This run uses the ASAP7 PDK with modified .lib files. The gates' delay, capacitance and power values were changed, so the results differ from those of the original ASAP7. The other PDK files (.lef, .gds, wire RC) are unchanged.

==> src/rtl/controller_pkg.sv <==
// Shared encodings for the multicycle controller: states, opcodes, funct codes,
// ALU-op classes, ALU control values and the per-state control word.
package controller_pkg;

  typedef enum logic [3:0] {
    S_FETCH,
    S_DECODE,
    S_MEMADR,
    S_MEMRD,
    S_MEMWB,
    S_MEMWR,
    S_RTYPEEX,
    S_RTYPEWB,
    S_BEQEX,
    S_ADDIEX,
    S_ADDIWB,
    S_JEX
  } state_t;

  localparam int unsigned OP_W    = 6;
  localparam int unsigned FUNCT_W = 6;
  localparam int unsigned ALUOP_W = 2;
  localparam int unsigned ALUC_W  = 3;

  localparam logic [OP_W-1:0] OP_LW    = 6'b100011;
  localparam logic [OP_W-1:0] OP_SW    = 6'b101011;
  localparam logic [OP_W-1:0] OP_RTYPE = 6'b000000;
  localparam logic [OP_W-1:0] OP_BEQ   = 6'b000100;
  localparam logic [OP_W-1:0] OP_ADDI  = 6'b001000;
  localparam logic [OP_W-1:0] OP_J     = 6'b000010;

  localparam logic [FUNCT_W-1:0] FUNCT_ADD = 6'b100000;
  localparam logic [FUNCT_W-1:0] FUNCT_SUB = 6'b100010;
  localparam logic [FUNCT_W-1:0] FUNCT_AND = 6'b100100;
  localparam logic [FUNCT_W-1:0] FUNCT_OR  = 6'b100101;
  localparam logic [FUNCT_W-1:0] FUNCT_SLT = 6'b101010;

  localparam logic [ALUOP_W-1:0] ALUOP_ADD   = 2'b00;
  localparam logic [ALUOP_W-1:0] ALUOP_SUB   = 2'b01;
  localparam logic [ALUOP_W-1:0] ALUOP_FUNCT = 2'b10;
  localparam logic [ALUOP_W-1:0] ALUOP_ADD2  = 2'b11;

  localparam logic [ALUC_W-1:0] ALUC_AND = 3'b000;
  localparam logic [ALUC_W-1:0] ALUC_OR  = 3'b001;
  localparam logic [ALUC_W-1:0] ALUC_ADD = 3'b010;
  localparam logic [ALUC_W-1:0] ALUC_SUB = 3'b110;
  localparam logic [ALUC_W-1:0] ALUC_SLT = 3'b111;

  typedef struct packed {
    logic               memwrite;
    logic               irwrite;
    logic               regwrite;
    logic               alusrca;
    logic               iord;
    logic               memtoreg;
    logic               regdst;
    logic [1:0]         alusrcb;
    logic [1:0]         pcsrc;
    logic [ALUOP_W-1:0] aluop;
    logic               pcwrite;
    logic               branch;
  } ctl_t;

endpackage

==> src/rtl/controller_aludec.sv <==
// ALU decoder: maps the FSM's ALU-op class and the R-type funct field to an ALU operation.
module aludec
  import controller_pkg::*;
(
  input  logic [ALUOP_W-1:0] aluop,
  input  logic [FUNCT_W-1:0] funct,
  output logic [ALUC_W-1:0]  alucontrol
);

  always_comb begin
    alucontrol = ALUC_ADD;
    case (aluop)
      ALUOP_ADD:  alucontrol = ALUC_ADD;
      ALUOP_SUB:  alucontrol = ALUC_SUB;
      ALUOP_ADD2: alucontrol = ALUC_ADD;
      default: begin
        case (funct)
          FUNCT_ADD: alucontrol = ALUC_ADD;
          FUNCT_SUB: alucontrol = ALUC_SUB;
          FUNCT_AND: alucontrol = ALUC_AND;
          FUNCT_OR:  alucontrol = ALUC_OR;
          FUNCT_SLT: alucontrol = ALUC_SLT;
          default:   alucontrol = ALUC_ADD;
        endcase
      end
    endcase
  end

endmodule

==> src/rtl/controller.sv <==
// Multicycle Moore controller: state register plus a control word registered
// alongside it, so every strobe except pcen comes straight from a flop.
module controller
  import controller_pkg::*;
(
  input  logic               clk,
  input  logic               reset,
  input  logic [OP_W-1:0]    op,
  input  logic [FUNCT_W-1:0] funct,
  input  logic               zero,
  output logic               pcen,
  output logic               memwrite,
  output logic               irwrite,
  output logic               regwrite,
  output logic               alusrca,
  output logic               iord,
  output logic               memtoreg,
  output logic               regdst,
  output logic [1:0]         alusrcb,
  output logic [1:0]         pcsrc,
  output logic [ALUC_W-1:0]  alucontrol
);

  state_t state;
  state_t state_nxt;
  ctl_t   ctl;

  function automatic state_t next_state(state_t s, logic [OP_W-1:0] o);
    state_t n;
    n = S_FETCH;
    case (s)
      S_FETCH:  n = S_DECODE;
      S_DECODE: begin
        case (o)
          OP_LW, OP_SW: n = S_MEMADR;
          OP_RTYPE:     n = S_RTYPEEX;
          OP_BEQ:       n = S_BEQEX;
          OP_ADDI:      n = S_ADDIEX;
          OP_J:         n = S_JEX;
          default:      n = S_FETCH;
        endcase
      end
      S_MEMADR:  n = (o == OP_LW) ? S_MEMRD : S_MEMWR;
      S_MEMRD:   n = S_MEMWB;
      S_RTYPEEX: n = S_RTYPEWB;
      S_ADDIEX:  n = S_ADDIWB;
      default:   n = S_FETCH;
    endcase
    return n;
  endfunction

  function automatic ctl_t decode_ctl(state_t s);
    ctl_t c;
    c = '0;
    case (s)
      S_FETCH: begin
        c.alusrcb = 2'b01;
        c.irwrite = 1'b1;
        c.pcwrite = 1'b1;
      end
      S_DECODE:  c.alusrcb = 2'b11;
      S_MEMADR: begin
        c.alusrca = 1'b1;
        c.alusrcb = 2'b10;
      end
      S_MEMRD:   c.iord = 1'b1;
      S_MEMWB: begin
        c.memtoreg = 1'b1;
        c.regwrite = 1'b1;
      end
      S_MEMWR: begin
        c.iord     = 1'b1;
        c.memwrite = 1'b1;
      end
      S_RTYPEEX: begin
        c.alusrca = 1'b1;
        c.aluop   = ALUOP_FUNCT;
      end
      S_RTYPEWB: begin
        c.regdst   = 1'b1;
        c.regwrite = 1'b1;
      end
      S_BEQEX: begin
        c.alusrca = 1'b1;
        c.aluop   = ALUOP_SUB;
        c.pcsrc   = 2'b01;
        c.branch  = 1'b1;
      end
      S_ADDIEX: begin
        c.alusrca = 1'b1;
        c.alusrcb = 2'b10;
      end
      S_ADDIWB:  c.regwrite = 1'b1;
      S_JEX: begin
        c.pcsrc   = 2'b10;
        c.pcwrite = 1'b1;
      end
      default:   c = '0;
    endcase
    return c;
  endfunction

  assign state_nxt = next_state(state, op);

  // Control word is loaded from the state being entered, keeping it in step with state.
  always_ff @(posedge clk) begin
    if (reset) begin
      state <= S_FETCH;
      ctl   <= decode_ctl(S_FETCH);
    end else begin
      state <= state_nxt;
      ctl   <= decode_ctl(state_nxt);
    end
  end

  assign pcen     = ctl.pcwrite | (ctl.branch & zero);
  assign memwrite = ctl.memwrite;
  assign irwrite  = ctl.irwrite;
  assign regwrite = ctl.regwrite;
  assign alusrca  = ctl.alusrca;
  assign iord     = ctl.iord;
  assign memtoreg = ctl.memtoreg;
  assign regdst   = ctl.regdst;
  assign alusrcb  = ctl.alusrcb;
  assign pcsrc    = ctl.pcsrc;

  aludec u_aludec (
    .aluop      (ctl.aluop),
    .funct      (funct),
    .alucontrol (alucontrol)
  );

endmodule

==> config.mk <==
export PLATFORM = asap7
export DESIGN_NAME = controller
export DESIGN_NICKNAME = d
export VERILOG_FILES = /design/src/rtl/controller_pkg.sv /design/src/rtl/controller_aludec.sv /design/src/rtl/controller.sv
export SDC_FILE = /design/constraint.sdc
export NUM_CORES = 1
export LEC_CHECK = 0
export ABC_AREA = 1
export BUFFER_PORTS_ARGS = -buffer_cell BUFx2_ASAP7_75t_R
export CORE_MARGIN = 1
export CORE_UTILIZATION = 57
export CORNER = TC
export DETAILED_ROUTE_END_ITERATION = 10
export GPL_TIMING_DRIVEN = 1
export PLACE_DENSITY_LB_ADDON = 0.25
export SETUP_SLACK_MARGIN = 40.0
export SYNTH_ARGS = -nofsm -noshare
export SYNTH_HDL_FRONTEND = slang
export SYNTH_SLANG_ARGS = --single-unit
export TC_NLDM_LIB_FILES = /design/modified/asap7sc7p5t_AO_RVT_TT_nldm_211120.lib /design/modified/asap7sc7p5t_INVBUF_RVT_TT_nldm_220122.lib /design/modified/asap7sc7p5t_OA_RVT_TT_nldm_211120.lib /design/modified/asap7sc7p5t_SIMPLE_RVT_TT_nldm_211120.lib /design/modified/asap7sc7p5t_SEQ_RVT_TT_nldm_220123.lib
==> constraint.sdc <==
# times in ps, capacitances in fF
create_clock -name clk -period 515 [get_ports clk]
set_input_delay 77.25 -clock clk [delete_from_list [all_inputs] [get_ports clk]]
set_output_delay 77.25 -clock clk [all_outputs]
set_load 2 [all_outputs]
==> asap7_excerpts/config.mk <==
# Some lines of asap7/config.mk
# The design's config.mk overrides what is set with ?=.
export DONT_USE_CELLS          = *x1p*_ASAP7* *xp*_ASAP7*
export DONT_USE_CELLS          += SDF* ICG*
export PLACE_DENSITY ?= 0.60
export MIN_ROUTING_LAYER       ?= M2
export MIN_CLK_ROUTING_LAYER   ?= M4
export MAX_ROUTING_LAYER       ?= M7
==> asap7_excerpts/tech.lef <==
# Some lines of asap7/lef/asap7_tech_1x_201209.lef
LAYER M1
  TYPE ROUTING ;
  DIRECTION VERTICAL ;
  PITCH 0.036 ;
  WIDTH 0.018 ;
END M1
LAYER M2
  TYPE ROUTING ;
  DIRECTION HORIZONTAL ;
  WIDTH 0.018 ;
  PITCH 0.045 0.036 ;
END M2
LAYER M3
  TYPE ROUTING ;
  DIRECTION VERTICAL ;
  PITCH 0.036 ;
  WIDTH 0.018 ;
END M3
LAYER M4
  TYPE ROUTING ;
  DIRECTION HORIZONTAL ;
  PITCH 0.048 ;
  WIDTH 0.024 ;
END M4
LAYER M5
  TYPE ROUTING ;
  DIRECTION VERTICAL ;
  PITCH 0.048 ;
  WIDTH 0.024 ;
END M5
LAYER M6
  TYPE ROUTING ;
  DIRECTION HORIZONTAL ;
  PITCH 0.064 ;
  WIDTH 0.032 ;
END M6
LAYER M7
  TYPE ROUTING ;
  DIRECTION VERTICAL ;
  PITCH 0.064 ;
  WIDTH 0.032 ;
  TYPE ROUTING ;
  DIRECTION VERTICAL ;
END M7
# Some lines of asap7/lef/asap7sc7p5t_28_R_1x_220121a.lef
SITE asap7sc7p5t
  CLASS CORE ;
  SIZE 0.054 BY 0.270 ;
END asap7sc7p5t
==> asap7_excerpts/setRC.tcl <==
# Some lines of asap7/setRC.tcl
# kohm/um and fF/um, for estimates until the routed wires are extracted.
set_layer_rc -layer M2 -resistance 4.62311E-02 -capacitance 1.84542E-01
set_layer_rc -layer M3 -resistance 3.63251E-02 -capacitance 1.53955E-01
set_layer_rc -layer M4 -resistance 2.03083E-02 -capacitance 1.89434E-01
set_layer_rc -layer M5 -resistance 1.93005E-02 -capacitance 1.71593E-01
set_layer_rc -layer M6 -resistance 1.18619E-02 -capacitance 1.76146E-01
set_layer_rc -layer M7 -resistance 1.25311E-02 -capacitance 1.47030E-01
set_wire_rc -signal -resistance 3.23151E-02 -capacitance 1.73323E-01
set_wire_rc -clock -resistance 5.13971E-02 -capacitance 1.44549E-01
==> asap7_excerpts/modified/cells.lib <==
/* modified .lib: these are not the original PDK's values */
/* Excerpt of the modified library that the flow read. It holds, for a selection of cell families,
   the type with the most instances after synthesis of run 1. Some cells of the worst setup path
   after synthesis of run 1 are included. Delay tables are given for some arcs of that path, cut to
   the rows and columns near its slews and loads. Of an arc's conditions, only those that set its
   delay on the path are kept. The other tables are samples, cut to their first index points. Units
   and nominal conditions, the same in each file, are given once. Other cells, attributes and tables
   are omitted. */
/* /design/modified/asap7sc7p5t_AO_RVT_TT_nldm_211120.lib (modified) */
library (asap7sc7p5t_AO_RVT_TT_nldm_211120) {
  delay_model : table_lookup;
  capacitive_load_unit (1,ff);
  leakage_power_unit : "1pW";
  time_unit : "1ps";
  voltage_unit : "1V";
  nom_voltage : 0.7;
  lu_table_template (delay_template_7x7_x1) {
    variable_1 : input_net_transition;
    variable_2 : total_output_net_capacitance;
  }
  cell (AO32x1_ASAP7_75t_R) {
    area : 0.11664;
    pin (Y) {
      direction : output;
      function : "(A1 * A2 * A3) + (B1 * B2)";
      timing () {
        related_pin : "B2";
        timing_sense : positive_unate;
        timing_type : combinational;
        when : "(A1 * A2 * !A3 * B1)";
        cell_rise (delay_template_7x7_x1) {
          index_1 ("5, 10, 20");
          index_2 ("0.72, 1.44, 2.88");
          values ( \
            "12.937, 15.1857, 18.9919", \
            "13.5768, 15.8299, 19.6299", \
            "14.8627, 17.1131, 20.9155" \
          );
        }
      }
    }
    pin (A1) {
      direction : input;
      capacitance : 0.562687;
      rise_capacitance : 0.558332;
      fall_capacitance : 0.562687;
    }
    pin (A2) {
      direction : input;
      capacitance : 0.466897;
      rise_capacitance : 0.466897;
      fall_capacitance : 0.462764;
    }
    pin (A3) {
      direction : input;
      capacitance : 0.521166;
      rise_capacitance : 0.521166;
      fall_capacitance : 0.516377;
    }
    pin (B1) {
      direction : input;
      capacitance : 0.496217;
      rise_capacitance : 0.496217;
      fall_capacitance : 0.496201;
    }
    pin (B2) {
      direction : input;
      capacitance : 0.449269;
      rise_capacitance : 0.449269;
      fall_capacitance : 0.442931;
    }
  }
  cell (AOI21x1_ASAP7_75t_R) {
    area : 0.11664;
    leakage_power () {
      value : 102.837;
    }
    pin (Y) {
      direction : output;
      function : "(!A1 * !B) + (!A2 * !B)";
    }
    pin (A1) {
      direction : input;
      capacitance : 1.24602;
      rise_capacitance : 1.23069;
      fall_capacitance : 1.24602;
    }
    pin (A2) {
      direction : input;
      capacitance : 1.07888;
      rise_capacitance : 1.07888;
      fall_capacitance : 1.07796;
    }
    pin (B) {
      direction : input;
      capacitance : 1.27049;
      rise_capacitance : 1.27049;
      fall_capacitance : 1.26829;
    }
  }
}
/* /design/modified/asap7sc7p5t_INVBUF_RVT_TT_nldm_220122.lib (modified) */
library (asap7sc7p5t_INVBUF_RVT_TT_nldm_211120) {
  lu_table_template (delay_template_7x7_x1) {
    variable_1 : input_net_transition;
    variable_2 : total_output_net_capacitance;
  }
  power_lut_template (power_template_7x7_x1) {
    variable_1 : input_transition_time;
    variable_2 : total_output_net_capacitance;
  }
  cell (BUFx2_ASAP7_75t_R) {
    area : 0.0729;
    leakage_power () {
      value : 178.718;
    }
    pin (Y) {
      direction : output;
      function : "A";
      timing () {
        related_pin : "A";
        timing_sense : positive_unate;
        timing_type : combinational;
        cell_rise (delay_template_7x7_x1) {
          index_1 ("5, 10");
          index_2 ("1.44, 2.88, 5.76");
          values ( \
            "12.1688, 14.5512, 18.8445", \
            "13.4461, 15.7785, 20.1504" \
          );
        }
      }
    }
    pin (A) {
      direction : input;
      capacitance : 0.571679;
      rise_capacitance : 0.571679;
      fall_capacitance : 0.571626;
    }
  }
  cell (INVx1_ASAP7_75t_R) {
    area : 0.04374;
    leakage_power () {
      value : 65.4833;
    }
    pin (Y) {
      direction : output;
      function : "!A";
      timing () {
        related_pin : "A";
        timing_sense : negative_unate;
        timing_type : combinational;
        cell_rise (delay_template_7x7_x1) {
          index_1 ("5, 10");
          index_2 ("0.72, 1.44, 2.88");
          values ( \
            "5.94015, 8.46348, 13.3949", \
            "7.48145, 9.98967, 14.8891" \
          );
        }
      }
      internal_power () {
        related_pin : "A";
        rise_power (power_template_7x7_x1) {
          index_1 ("5, 10, 20");
          index_2 ("0.72, 1.44");
          values ( \
            "0.0923978, 0.0948153", \
            "0.0883401, 0.0906209", \
            "0.0869174, 0.0883591" \
          );
        }
      }
    }
    pin (A) {
      direction : input;
      capacitance : 0.595131;
      rise_capacitance : 0.595131;
      fall_capacitance : 0.594861;
    }
  }
}
/* /design/modified/asap7sc7p5t_OA_RVT_TT_nldm_211120.lib (modified) */
library (asap7sc7p5t_OA_RVT_TT_nldm_211120) {
  lu_table_template (delay_template_7x7_x1) {
    variable_1 : input_net_transition;
    variable_2 : total_output_net_capacitance;
  }
  cell (OAI21x1_ASAP7_75t_R) {
    area : 0.11664;
    leakage_power () {
      value : 173.705;
    }
    pin (Y) {
      direction : output;
      function : "(!A1 * !A2) + (!B)";
      timing () {
        related_pin : "A1";
        timing_sense : negative_unate;
        timing_type : combinational;
        cell_rise (delay_template_7x7_x1) {
          index_1 ("5, 10, 20");
          index_2 ("0.72, 1.44");
          values ( \
            "6.50891, 8.30428", \
            "7.46462, 9.27801", \
            "9.44698, 11.3545" \
          );
        }
      }
    }
    pin (A1) {
      direction : input;
      capacitance : 1.25701;
      rise_capacitance : 1.25701;
      fall_capacitance : 1.23967;
    }
    pin (A2) {
      direction : input;
      capacitance : 1.07632;
      rise_capacitance : 1.07632;
      fall_capacitance : 1.07624;
    }
    pin (B) {
      direction : input;
      capacitance : 1.41328;
      rise_capacitance : 1.41086;
      fall_capacitance : 1.41328;
    }
  }
}
/* /design/modified/asap7sc7p5t_SIMPLE_RVT_TT_nldm_211120.lib (modified) */
library (asap7sc7p5t_SIMPLE_RVT_TT_nldm_211120) {
  lu_table_template (delay_template_7x7_x1) {
    variable_1 : input_net_transition;
    variable_2 : total_output_net_capacitance;
  }
  power_lut_template (power_template_7x7_x1) {
    variable_1 : input_transition_time;
    variable_2 : total_output_net_capacitance;
  }
  cell (AND2x2_ASAP7_75t_R) {
    area : 0.08748;
    leakage_power () {
      value : 173.752;
    }
    pin (Y) {
      direction : output;
      function : "(A * B)";
      internal_power () {
        related_pin : "B";
        rise_power (power_template_7x7_x1) {
          index_1 ("5, 10, 20");
          index_2 ("1.44, 2.88, 5.76");
          values ( \
            "0.176848, 0.184854, 0.193052", \
            "0.173432, 0.181351, 0.189737", \
            "0.167279, 0.171875, 0.179188" \
          );
        }
      }
    }
    pin (A) {
      direction : input;
      capacitance : 0.454326;
      rise_capacitance : 0.454326;
      fall_capacitance : 0.441897;
    }
    pin (B) {
      direction : input;
      capacitance : 0.494743;
      rise_capacitance : 0.494463;
      fall_capacitance : 0.494743;
    }
  }
  cell (AND4x1_ASAP7_75t_R) {
    area : 0.10206;
    pin (Y) {
      direction : output;
      function : "(A * B * C * D)";
      timing () {
        related_pin : "A";
        timing_sense : positive_unate;
        timing_type : combinational;
        cell_rise (delay_template_7x7_x1) {
          index_1 ("5, 10, 20, 40");
          index_2 ("0.72, 1.44, 2.88");
          values ( \
            "14.7931, 17.1101, 21.0311", \
            "15.4271, 17.764, 21.656", \
            "16.8949, 19.2095, 23.1171", \
            "19.7935, 22.1432, 26.0538" \
          );
        }
      }
      timing () {
        related_pin : "B";
        timing_sense : positive_unate;
        timing_type : combinational;
        cell_rise (delay_template_7x7_x1) {
          index_1 ("5, 10");
          index_2 ("1.44, 2.88");
          values ( \
            "18.0191, 21.926", \
            "18.6029, 22.5127" \
          );
        }
      }
    }
    pin (A) {
      direction : input;
      capacitance : 0.558943;
      rise_capacitance : 0.557855;
      fall_capacitance : 0.558943;
    }
    pin (B) {
      direction : input;
      capacitance : 0.51937;
      rise_capacitance : 0.51937;
      fall_capacitance : 0.508699;
    }
    pin (C) {
      direction : input;
      capacitance : 0.516346;
      rise_capacitance : 0.516346;
      fall_capacitance : 0.503925;
    }
    pin (D) {
      direction : input;
      capacitance : 0.533712;
      rise_capacitance : 0.533712;
      fall_capacitance : 0.521514;
    }
  }
  cell (NAND2x1_ASAP7_75t_R) {
    area : 0.08748;
    leakage_power () {
      value : 103.096;
    }
    pin (Y) {
      direction : output;
      function : "(!A) + (!B)";
      timing () {
        related_pin : "A";
        timing_sense : negative_unate;
        timing_type : combinational;
        cell_rise (delay_template_7x7_x1) {
          index_1 ("5, 10, 20");
          index_2 ("0.72, 1.44, 2.88");
          values ( \
            "9.44316, 12.1406, 17.4017", \
            "11.0042, 13.7901, 19.0337", \
            "14.3331, 17.0666, 22.3752" \
          );
        }
      }
    }
    pin (A) {
      direction : input;
      capacitance : 1.23773;
      rise_capacitance : 1.23773;
      fall_capacitance : 1.19246;
    }
    pin (B) {
      direction : input;
      capacitance : 1.23791;
      rise_capacitance : 1.23605;
      fall_capacitance : 1.23791;
    }
  }
  cell (NOR2x1_ASAP7_75t_R) {
    area : 0.08748;
    leakage_power () {
      value : 60.7265;
    }
    pin (Y) {
      direction : output;
      function : "(!A * !B)";
      timing () {
        related_pin : "A";
        timing_sense : negative_unate;
        timing_type : combinational;
        cell_rise (delay_template_7x7_x1) {
          index_1 ("5, 10, 20");
          index_2 ("0.72, 1.44, 2.88");
          values ( \
            "10.0658, 13.1087, 19.1032", \
            "11.6966, 14.7635, 20.7891", \
            "14.2857, 17.6984, 23.7564" \
          );
        }
      }
    }
    pin (A) {
      direction : input;
      capacitance : 1.19162;
      rise_capacitance : 1.14685;
      fall_capacitance : 1.19162;
    }
    pin (B) {
      direction : input;
      capacitance : 1.21044;
      rise_capacitance : 1.21044;
      fall_capacitance : 1.2075;
    }
  }
  cell (OR2x2_ASAP7_75t_R) {
    area : 0.08748;
    leakage_power () {
      value : 130.662;
    }
    pin (Y) {
      direction : output;
      function : "(A) + (B)";
      timing () {
        related_pin : "A";
        timing_sense : positive_unate;
        timing_type : combinational;
        cell_rise (delay_template_7x7_x1) {
          index_1 ("5, 10, 20");
          index_2 ("1.44, 2.88, 5.76");
          values ( \
            "12.7093, 15.0267, 19.1723", \
            "13.9211, 16.2495, 20.397", \
            "16.2342, 18.5325, 22.6783" \
          );
        }
      }
    }
    pin (A) {
      direction : input;
      capacitance : 0.542187;
      rise_capacitance : 0.53014;
      fall_capacitance : 0.542187;
    }
    pin (B) {
      direction : input;
      capacitance : 0.557217;
      rise_capacitance : 0.557217;
      fall_capacitance : 0.555928;
    }
  }
}
/* /design/modified/asap7sc7p5t_SEQ_RVT_TT_nldm_220123.lib (modified) */
library (asap7sc7p5t_SEQ_RVT_TT_nldm_220123) {
  lu_table_template (delay_template_7x7) {
    variable_1 : input_net_transition;
    variable_2 : total_output_net_capacitance;
  }
  power_lut_template (passive_power_template_7x1) {
    variable_1 : input_transition_time;
  }
  cell (DFFHQNx1_ASAP7_75t_R) {
    area : 0.2916;
    leakage_power () {
      value : 333.119;
    }
    pin (QN) {
      direction : output;
      function : "IQN";
      timing () {
        related_pin : "CLK";
        timing_sense : non_unate;
        timing_type : rising_edge;
        cell_rise (delay_template_7x7) {
          index_1 ("5, 10, 20");
          index_2 ("0.72, 1.44");
          values ( \
            "46.4167, 51.2409", \
            "48.1252, 52.9548", \
            "51.3509, 56.1819" \
          );
        }
      }
    }
    pin (CLK) {
      direction : input;
      capacitance : 0.569683;
      rise_capacitance : 0.56936;
      fall_capacitance : 0.569683;
      internal_power () {
        when : "(!D * !QN)";
        fall_power (passive_power_template_7x1) {
          index_1 ("5, 10");
          values ( \
            "0.430378, 0.427804" \
          );
        }
      }
    }
    pin (D) {
      direction : input;
      capacitance : 0.670586;
      rise_capacitance : 0.670586;
      fall_capacitance : 0.666847;
    }
    ff (IQN,IQNN) {
      clocked_on : "CLK";
      next_state : "!D";
    }
  }
}
# results with the modified .lib
Use of the excerpt's cells after synthesis of run 1.
Cells by type: INVx1 (number 27, area 1.181 sq um); DFFHQNx1 (number 19, area 5.540 sq um); AND2x2 (number 18, area 1.575 sq um); AOI21x1 (number 9, area 1.050 sq um); OAI21x1 (number 5, area 0.583 sq um); NOR2x1 (number 4, area 0.350 sq um); BUFx2 (number 4, area 0.292 sq um); AND4x1 (number 2, area 0.204 sq um); NAND2x1 (number 2, area 0.175 sq um); OR2x2 (number 2, area 0.175 sq um); AO32x1 (number 1, area 0.117 sq um); types not in the excerpt (15) (number 38, area 4.039 sq um); total (number 131, area 15.280 sq um).

Slew, load and delay along the worst setup path after synthesis of run 1. Ideal clock, no wire load.

Path type: in2out. Input arrival: 77.2 ps.

Arc by arc: INVx1 (pins A->Y, edges fall->rise, slew at the input 0.0 ps, load capacitance 0.52 fF, arc delay 3.7 ps, arrival at the output 80.9 ps); AND4x1 (pins B->Y, edges rise->rise, slew at the input 5.1 ps, load capacitance 2.26 fF, arc delay 20.3 ps, arrival at the output 101.2 ps); AND4x1 (pins A->Y, edges rise->rise, slew at the input 15.5 ps, load capacitance 1.08 fF, arc delay 17.4 ps, arrival at the output 118.6 ps); AO32x1 (pins B2->Y, edges rise->rise, slew at the input 10.0 ps, load capacitance 2.00 fF, arc delay 17.3 ps, arrival at the output 135.9 ps).

Arrival: 135.9 ps. Required time: 437.8 ps. Setup slack: 301.8 ps.

# results with the modified .lib
==> results.cfg, run 1 <==
[global_route]
grt_max_degree = 11
grt_pass1_vias = 1115
grt_pass1_wl_um = 426
grt_overflow = 0
grt.total_usage_pct = 6.66

[clocking]
ctsHoldBuffers = 0
clk_pin_slew_ps = 25
htree_levels = 1
cts_root_buf = BUFx2
cts_max_path_buffers = 2
post-cts-setup-buffer-count = 0
clk_latency_ps = 34
cts.sinks = 19
cts_made_buffers = 3
post_cts_resized = 0
cts_tree = done

[worst_setup_path]
path_class = reg -> out
reg2reg_from = state[1]
reg2reg_slack_ps = 334
reg2reg_depth = 9
timing.rr.end = alusrcb[1]
cpPeakStageDelay_ps = 56
arrival_ps = 167
path_buf_inv = 2
crit_fanout = 3
cp-start-kind = register
cp-end-kind = output port
crit_family = flip-flops
worstPathCellList = INVx1 > AND4x1 > AND4x1 > AO32x1 > BUFx2
cpMostUsedCell = AND4x1
critPathSlowestCell = DFFHQNx1
cp.required_ps = 438

[sta]
setup_viol = 0
grt_setup_unrepaired = false
slew_headroom_pct = 83.6
whs_ps = 54.7
max_slew.worst_pin.slew_ps = 52.5
finalCritPeriodShare_pct = 47.4
hold_violations = 0
finalCriticalPeriod_ps = 244
tns_ps = 0
slew_viol_final = 0
skew_ps = 3.54
fmax_mhz = 4100

[floorplanning]
start_util_pct = 61.3
die_y_um = 7.18
core_um2 = 24.9
rows = 18
die_w_um = 7.18
ios = 30
die_area_um2 = 51.5

[route]
first_pass_iters = 3
drt_iter0_markers = 18
dr_wl_m3_um = 133
ant_nets = 0
via_per_inst = 5.38
vias = 1044
wire_per_inst_um = 1.29
drc = 0
wl_m2_um = 81
wl_um = 251
wl_m4_um = 20

[status]
status = complete, no violations

[logic_synthesis]
ys_seq_area_share_pct = 36.3
syn_inst = 131
ys.flop_type = DFFHQNx1
netlist_area_um2 = 15.3
synth_nets = 146
ys_async_sr_fraction_pct = 0
avgSynthCellArea_um2 = 0.117
ys_warn_count = 1
synth_cell_types = 26
ys_ff_latch = 19

[power_and_ir_drop]
p_per_area_nw_per_um2 = 3730
internal_power_uw = 44.8
total_power_uw = 67.9
clkPwrFrac_pct = 31.1
power_frac_seq_pct = 50.0
p_comb_share_pct = 18.9
switching_share_pct = 34.1
p_leak_nw = 20.6
power_switching_uw = 23.2
max-vdd-ir-drop_v = 0.00231

[placement]
dp.cells = 190
port_buffers = 29
hpwlAfterDp_um = 223
gp_congestion = 0.482

[flow_run]
cap_violations = 0

[final_layout]
layout_common_cells = BUFx2, INVx1, DFFHQNx1
layout.cells.non_filler = 194
layout_commonest_cell = BUFx2
layout-drive-gt1-share_pct = 41.1
num-nets-final = 174
area_growth_pct = 19.2
num_antenna_cells = 0

[worst_hold_path]
hold_end = alusrca
hold_depth = 2
min_from = reset
min-delay-path-class = in -> reg
[power by group through the flow]
stage                     sequential, mW  combinational (mW)  clock (mW)
after global placement            0.0353              0.0126           0
after global routing              0.0341              0.0134      0.0226
after CTS                         0.0340              0.0129      0.0211
final                             0.0340              0.0128      0.0211
after floorplan                   0.0353             0.00979           0
after detailed placement          0.0354              0.0128           0
[worst max-delay path by stage]
stage | from | end | slack (ps) | cells past startpoint
4_1_cts | ctl[3] | alucontrol[0] | 270 | 5
3_3_place_gp | funct[4] | alucontrol[0] | 278 | 6
6_report | ctl[3] | alucontrol[0] | 271 | 5
2_1_floorplan | funct[4] | alucontrol[0] | 302 | 4
3_5_place_dp | funct[4] | alucontrol[0] | 277 | 6
5_1_grt | ctl[3] | alucontrol[0] | 264 | 5
[per-stage QoR]
| step | cell area (µm²) | setup slack (ps) | utilization [%] |
|---|---|---|---|
| final | 18.2 | 271 | 73.0 |
| after global routing | 18.2 | 264 | 73.0 |
| after CTS | 18.2 | 270 | 73.0 |
| after detailed placement | 17.9 | 277 | 71.9 |
| after global placement | 17.9 | 278 | 71.9 |
| after floorplan | 15.3 | 302 | - |
[flip-flops by register name, indices dropped and copies added, names as in the netlist]
register  cells
alusrca       1
memtoreg      1
memwrite      1
alusrcb       2
regwrite      1
irwrite       1
iord          1
state         4
pcsrc         2
ctl           4
regdst        1
[cell usage after synthesis, drive strengths merged (2+ instances only)]
cell,n,area [µm²]
OAI21,5,0.583
NOR2,5,0.496
AO21,3,0.262
AND3,15,1.43
AND4,2,0.204
DFFHQN,19,5.54
NOR3,2,0.321
AND2,22,2.16
NAND2,2,0.175
OR2,2,0.175
AOI21,9,1.05
INV,32,1.47
BUF,6,0.525
[cells by family after synthesis]
kind of cell    count (synthesis)  synth area share (%)
compound gates                 22                  16.6
buf+inv                        38                  13.1
flops                          19                  36.3
simple gates                   52                  34.1
[per-layer routing]
layer	GRT usage, %	vias up	share of wire [%]
M1	-	458	-
M7	0	-	0
M3	15.3	43	53
M2	10.9	526	32
M4	1.64	17	8.0
M6	0	0	0
M5	4.44	0	6.8
[worst register-to-register path, stage by stage (launching register included)]
cell and delay, ps:
DFFHQNx1 73, INVx2 17, AND2x2 14, AND2x2 11, INVx1 9, OAI21x1 8, AOI21x1 10, AND2x4 13
AOI21x1 8, AOI21x1 8
[final cells by class]
class / count / area [µm²]
timing repair buffer: 29 / 2.11
sequential: 19 / 5.54
multi-input combinational: 74 / 7.74
fill: 136 / 6.72
clock buffer: 4 / 0.292
inverter: 32 / 1.47
tap: 36 / 1.05
Power figures use the tool's default switching activity.
==> run 2, diff against run 1 <==
ABC_AREA = 0   (was 1)
CORE_UTILIZATION = 52   (was 57)
clock period = 250 ps   (was 515 ps; I/O delays follow)
# results with the modified .lib
==> run 2 against run 1 <==
  * Power rose by 100%
  * Register-to-register slack got worse by 290 ps
  * Worst setup slack lost 220 ps
  * Die area increased by 2.0%
  * Clock power is 100% higher
  * Sequential power increased by 110%
  * Clock-buffer cell count down 1
  * Via count up 0.86%
==> results.cfg, run 2 <==
[worst_setup_path]
cp.required_ps = 273
cp-start-kind = register
path_class = reg -> reg
cp-end-kind = register
crit_fanout = 5
arrival_ps = 227

[logic_synthesis]
synth_nets = 135
ys.flop_type = DFFHQNx1
synth_comb_area_leader = simple AND/OR/NAND/NOR gates
syn_inst = 120
yosys-top-cells-count = INVx1, DFFHQNx1, AND3x1
synthAdderAreaFrac_pct = 0
netlist_area_um2 = 14.3
ys_seq_area_share_pct = 38.7
ys_warn_count = 1
yosysMostFrequentCell = INVx1
synthTopCellsByArea = DFFHQNx1, INVx1, AND3x1
synth_area_leader_cell = DFFHQNx1
ys_ff_latch = 19
ys_async_sr_fraction_pct = 0
avgSynthCellArea_um2 = 0.119
synthXorXnorAreaFrac_pct = 2.24
synth.top_cell.area_share_pct = 38.7
synthSimpleGateAreaFrac_pct = 27.6
synth_cell_types = 30
synth_compound_area_share_pct = 15.9

[final_layout]
reg.largest.list = ctl x4, state x4
layout-drive-gt1-share_pct = 37.9
fillers = 153
area_growth_pct = 19.0
multi_input_area_um2 = 6.55
layout_commonest_cell = BUFx2
num_antenna_cells = 0
register_area_um2 = 5.58
num-nets-final = 161
final_util_pct = 64.1
layout_common_cells = BUFx2, INVx1, DFFHQNx1

[clocking]
cts_max_path_buffers = 2
ctsHoldBuffers = 0
cts.sinks = 19
clk_latency_ps = 33
cts_tree = done
cts_root_buf = BUFx2
cts_made_buffers = 3
clk_pin_slew_ps = 27
htree_levels = 1

[floorplanning]
die_y_um = 7.25
start_util_pct = 53.9
core_um2 = 26.6
die_area_um2 = 52.5
die_w_um = 7.25
rows = 19
ios = 30

[sta]
fmax_mhz = 4920
setup_viol = 0
skew_ps = 3.29
hold_violations = 0
finalCriticalPeriod_ps = 203
max_slew.worst_pin.slew_ps = 51.0
finalCritPeriodShare_pct = 81.3
whs_ps = 11.7
slew_viol_final = 0
tns_ps = 0
grt_setup_unrepaired = false
slew_headroom_pct = 84.1

[placement]
gp_congestion = 0.475
hpwlAfterDp_um = 194
port_buffers = 29

[route]
drc = 0
wire_per_inst_um = 1.27
ant_nets = 0
first_pass_iters = 2
via_per_inst = 5.75
wl_um = 232
vias = 1053
drt_iter0_markers = 23

[worst_hold_path]
min-delay-path-class = in -> reg

[power_and_ir_drop]
p_comb_share_pct = 16.4
power_frac_seq_pct = 52.2
switching_share_pct = 34.2
power_switching_uw = 46.4
p_per_area_nw_per_um2 = 7960
clkPwrFrac_pct = 31.4
p_leak_nw = 19.2
internal_power_uw = 89.4
max-vdd-ir-drop_v = 0.00510

[global_route]
grt.total_usage_pct = 5.88
grt_pass1_wl_um = 410
grt_pass1_vias = 1020
grt_max_degree = 12
grt_overflow = 0

[status]
status = complete, no violations

[flow_run]
cap_violations = 0
[run 2: cell count changes in the layout (fill, tap and decap cells not counted), moves of 3 or more]
cell      delta
AND2x2      -15
OA21x2       +4
DFFHQNx2     +3
AND2x4       -3
OR3x1        +4
AND3x1       -3
DFFHQNx1     -3
INVx2        -4
NAND2x1      +5
AOI21x1      -7
[run 2: logic make-up after synthesis]
group / count (synthesis)
AND/OR/NAND/NOR: 42
XOR/XNOR: 2
buffers and inverters: 37
flip-flops: 19
AO/OA/AOI/OAI: 20
[run 2: final timing paths]
check | from | to | slack (ps) | depth (start not counted)
hold / removal | reset | state[3] | 12 | 2
hold reg to reg | state[2] | memtoreg | 68 | 2
setup reg to reg | state[1] | alusrca | 47 | 6
setup / recovery | state[1] | alusrca | 47 | 6
[run 2: worst max-delay path, cell delays in order, from the launching register on]
cell	delay, ps
DFFHQNx2	78
NAND2x1	25
NOR2x1	29
OAI21x1	12
AND3x2	19
AND3x1	15
OA21x2	13
[run 2: area by class of cell]
class	instances	share of cell area [%]
repair buffers	31	13.4
well taps	38	6.50
multi-input cells	64	38.4
clock inverters	1	0.427
flip-flops and latches	19	32.7
clock buffers	3	1.28
inverters	27	7.26
[run 2: power by group through the flow]
stage / Clock (mW) / Sequential [mW] / Combinational (mW)
2_1_floorplan: 0 / 0.0725 / 0.0180
3_3_place_gp: 0 / 0.0738 / 0.0218
3_5_place_dp: 0 / 0.0737 / 0.0222
4_1_cts: 0.0431 / 0.0709 / 0.0223
5_1_grt: 0.0452 / 0.0711 / 0.0234
6_report: 0.0426 / 0.0709 / 0.0222
[run 2: what timing repair did]
action	in CTS	in global routing
endpoints found under the setup margin	4	3
setup buffers	1	0
gates resized for setup	1	2
[run 2: per-layer routing]
metal | GRT usage, % | up-vias | wire, µm
M1 | - | 440 | -
M2 | 12.8 | 534 | 87
M3 | 11.5 | 62 | 110
M4 | 2.11 | 17 | 21
M5 | 2.49 | 0 | 13
M6 | 0 | 0 | 0
M7 | 0 | - | 0
[run 2: through the flow]
stage,instance area [µm²],worst slack (ps),power [mW],instances
2_1_floorplan,14.3,67.9,0.0904,120
3_3_place_gp,16.6,41.7,0.0955,178
3_5_place_dp,16.6,37.0,0.0959,178
4_1_cts,17.0,44.5,0.136,183
5_1_grt,17.1,41.1,0.140,183
6_report,17.1,46.7,0.136,183
==> run 3, diff against run 2 <==
clock period = 209 ps   (was 250 ps; I/O delays follow)
# results with the modified .lib
==> run 3 against run 2 <==
  * Sequential cell count unchanged
  * Clock skew down 0.098 ps
  * Die area unchanged
  * Final cell count up 6.0%
  * Combinational power up 42%
  * Highest routed layer unchanged
  * Critical endpoint unchanged
  * Register-to-register slack worse by 24 ps
  * Clock power up 17%
  * Utilization up 4.4 points
  * First-iteration DRC count up 39%
  * Maximum frequency up 9.3%
  * Critical path type unchanged
  * Final area up 6.9%
==> results.cfg, run 3 (synthesis gave the netlist of run 2 again) <==
[route]
wl_m4_um = 23
first_pass_iters = 2
dr_wl_m3_um = 117
vias = 1103
ant_nets = 0
wire_per_inst_um = 1.27
dr.max_layer_used = M5
wl_m2_um = 89
wl_um = 247
via_per_inst = 5.69
drt_iter0_markers = 32
drc = 0

[sta]
max_slew.worst_pin.slew_ps = 50.6
finalCritPeriodShare_pct = 89.0
setup_viol = 0
grt_setup_unrepaired = true
tns_ps = 0
slew_headroom_pct = 84.2
hold_violations = 0
skew_ps = 3.19
slew_viol_final = 0
finalCriticalPeriod_ps = 186
fmax_mhz = 5370

[global_route]
grt_pass1_wl_um = 433
grt_max_degree = 11
grt.total_usage_pct = 6.23
grt_overflow = 0
grt_pass1_vias = 1084

[worst_setup_path]
path_class = reg -> reg
critPathSlowestCell = DFFHQNx1
reg2reg_depth = 7
cpPeakStageDelay_ps = 53
cp.required_ps = 231
reg2reg_from = state[1]
path_buf_inv = 3
reg2reg_slack_ps = 23
arrival_ps = 208
worstPathCellList = BUFx3 > INVx4 > OR4x1 > OR5x1 > INVx2 > AO21x1 > OA21x2
crit_family = simple AND/OR/NAND/NOR gates
crit_fanout = 5
timing.rr.end = alusrca
cp-start-kind = register
cp-end-kind = register

[clocking]
clk_latency_ps = 33
cts_max_path_buffers = 2
ctsHoldBuffers = 0
clk_pin_slew_ps = 25
cts_tree = done
cts.sinks = 19
cts_made_buffers = 3
cts_root_buf = BUFx2
htree_levels = 1

[final_layout]
layout-drive-gt1-share_pct = 41.7
multi_input_area_um2 = 6.66
register_area_um2 = 5.54
fillers = 146
layout.cells.non_filler = 194
layout_common_cells = BUFx2, INVx1, DFFHQNx1
area_growth_pct = 27.3
num_antenna_cells = 0
reg.largest.list = ctl x4, state x4
num-nets-final = 172
layout_commonest_cell = BUFx2

[power_and_ir_drop]
p_per_area_nw_per_um2 = 9040
p_leak_nw = 22.2
max-vdd-ir-drop_v = 0.00530

[floorplanning]
die_w_um = 7.25
rows = 19
core_um2 = 26.6
ios = 30
die_area_um2 = 52.5
die_y_um = 7.25
start_util_pct = 53.9

[worst_hold_path]
hold_depth = 2
min-delay-path-class = in -> reg
min_from = op[2]
hold_end = ctl[2]

[status]
status = complete, no violations

[placement]
dp.cells = 181
hpwlAfterDp_um = 196
port_buffers = 29
gp_congestion = 0.473

[flow_run]
cap_violations = 0
==> run 3: cell types whose count changed in the layout (fill, tap and decap cells not counted), moves of 2 or more <==
cell | previous run | this run
BUFx3 | 2 | 13
BUFx6f | 0 | 2
DFFHQNx1 | 16 | 19
DFFHQNx2 | 3 | 0
==> run 3: where the power goes <==
part           total, mW  internal (mW)  switching [mW]
logic             0.0316         0.0139          0.0176
registers         0.0834         0.0824         0.00104
clock network     0.0498         0.0150          0.0349
total              0.165          0.111          0.0535
==> run 3: layer usage <==
| metal | vias to the layer above | track usage (%) |
|---|---|---|
| M7 | - | 0 |
| M6 | 0 | 0 |
| M5 | 0 | 2.91 |
| M4 | 18 | 1.95 |
| M3 | 66 | 12.7 |
| M2 | 557 | 13.0 |
| M1 | 462 | - |
==> run 3: cell type report <==
type | instances | area share (%)
inverter | 27 | 6.79
clock buffer | 4 | 1.60
sequential | 19 | 30.4
tap | 38 | 6.08
multi-input combinational | 64 | 36.5
timing repair buffer | 42 | 18.6
==> run 3: how the worst max path moves through the flow <==
stage	cells after the start	startpoint	slack, ps	endpoint
2_1_floorplan	7	state[1]	32	alusrca
3_3_place_gp	7	state[1]	26	state[3]
3_5_place_dp	7	state[1]	23	state[3]
4_1_cts	7	state[1]	24	alusrca
5_1_grt	7	state[1]	17	alusrca
6_report	7	state[1]	23	alusrca
==> run 3: repair_timing <==
action,CTS,global route
gates cloned,1,0
setup endpoints to repair,15,14
setup buffers,8,0
resized for setup,4,0
pin swaps,3,0
==> run 3: per-stage QoR <==
step	hold WS, ps	power [mW]	setup slack [ps]	instance area, µm²	util, %
finish	7.40	0.165	22.9	18.2	68.6
global placement	47.3	0.115	26.4	17.0	64.0
global route	6.32	0.171	16.8	18.2	68.6
detailed placement	47.7	0.116	23.1	17.0	64.0
floorplan	36.5	0.109	32.2	14.4	-
CTS	7.00	0.167	24.1	18.2	68.6
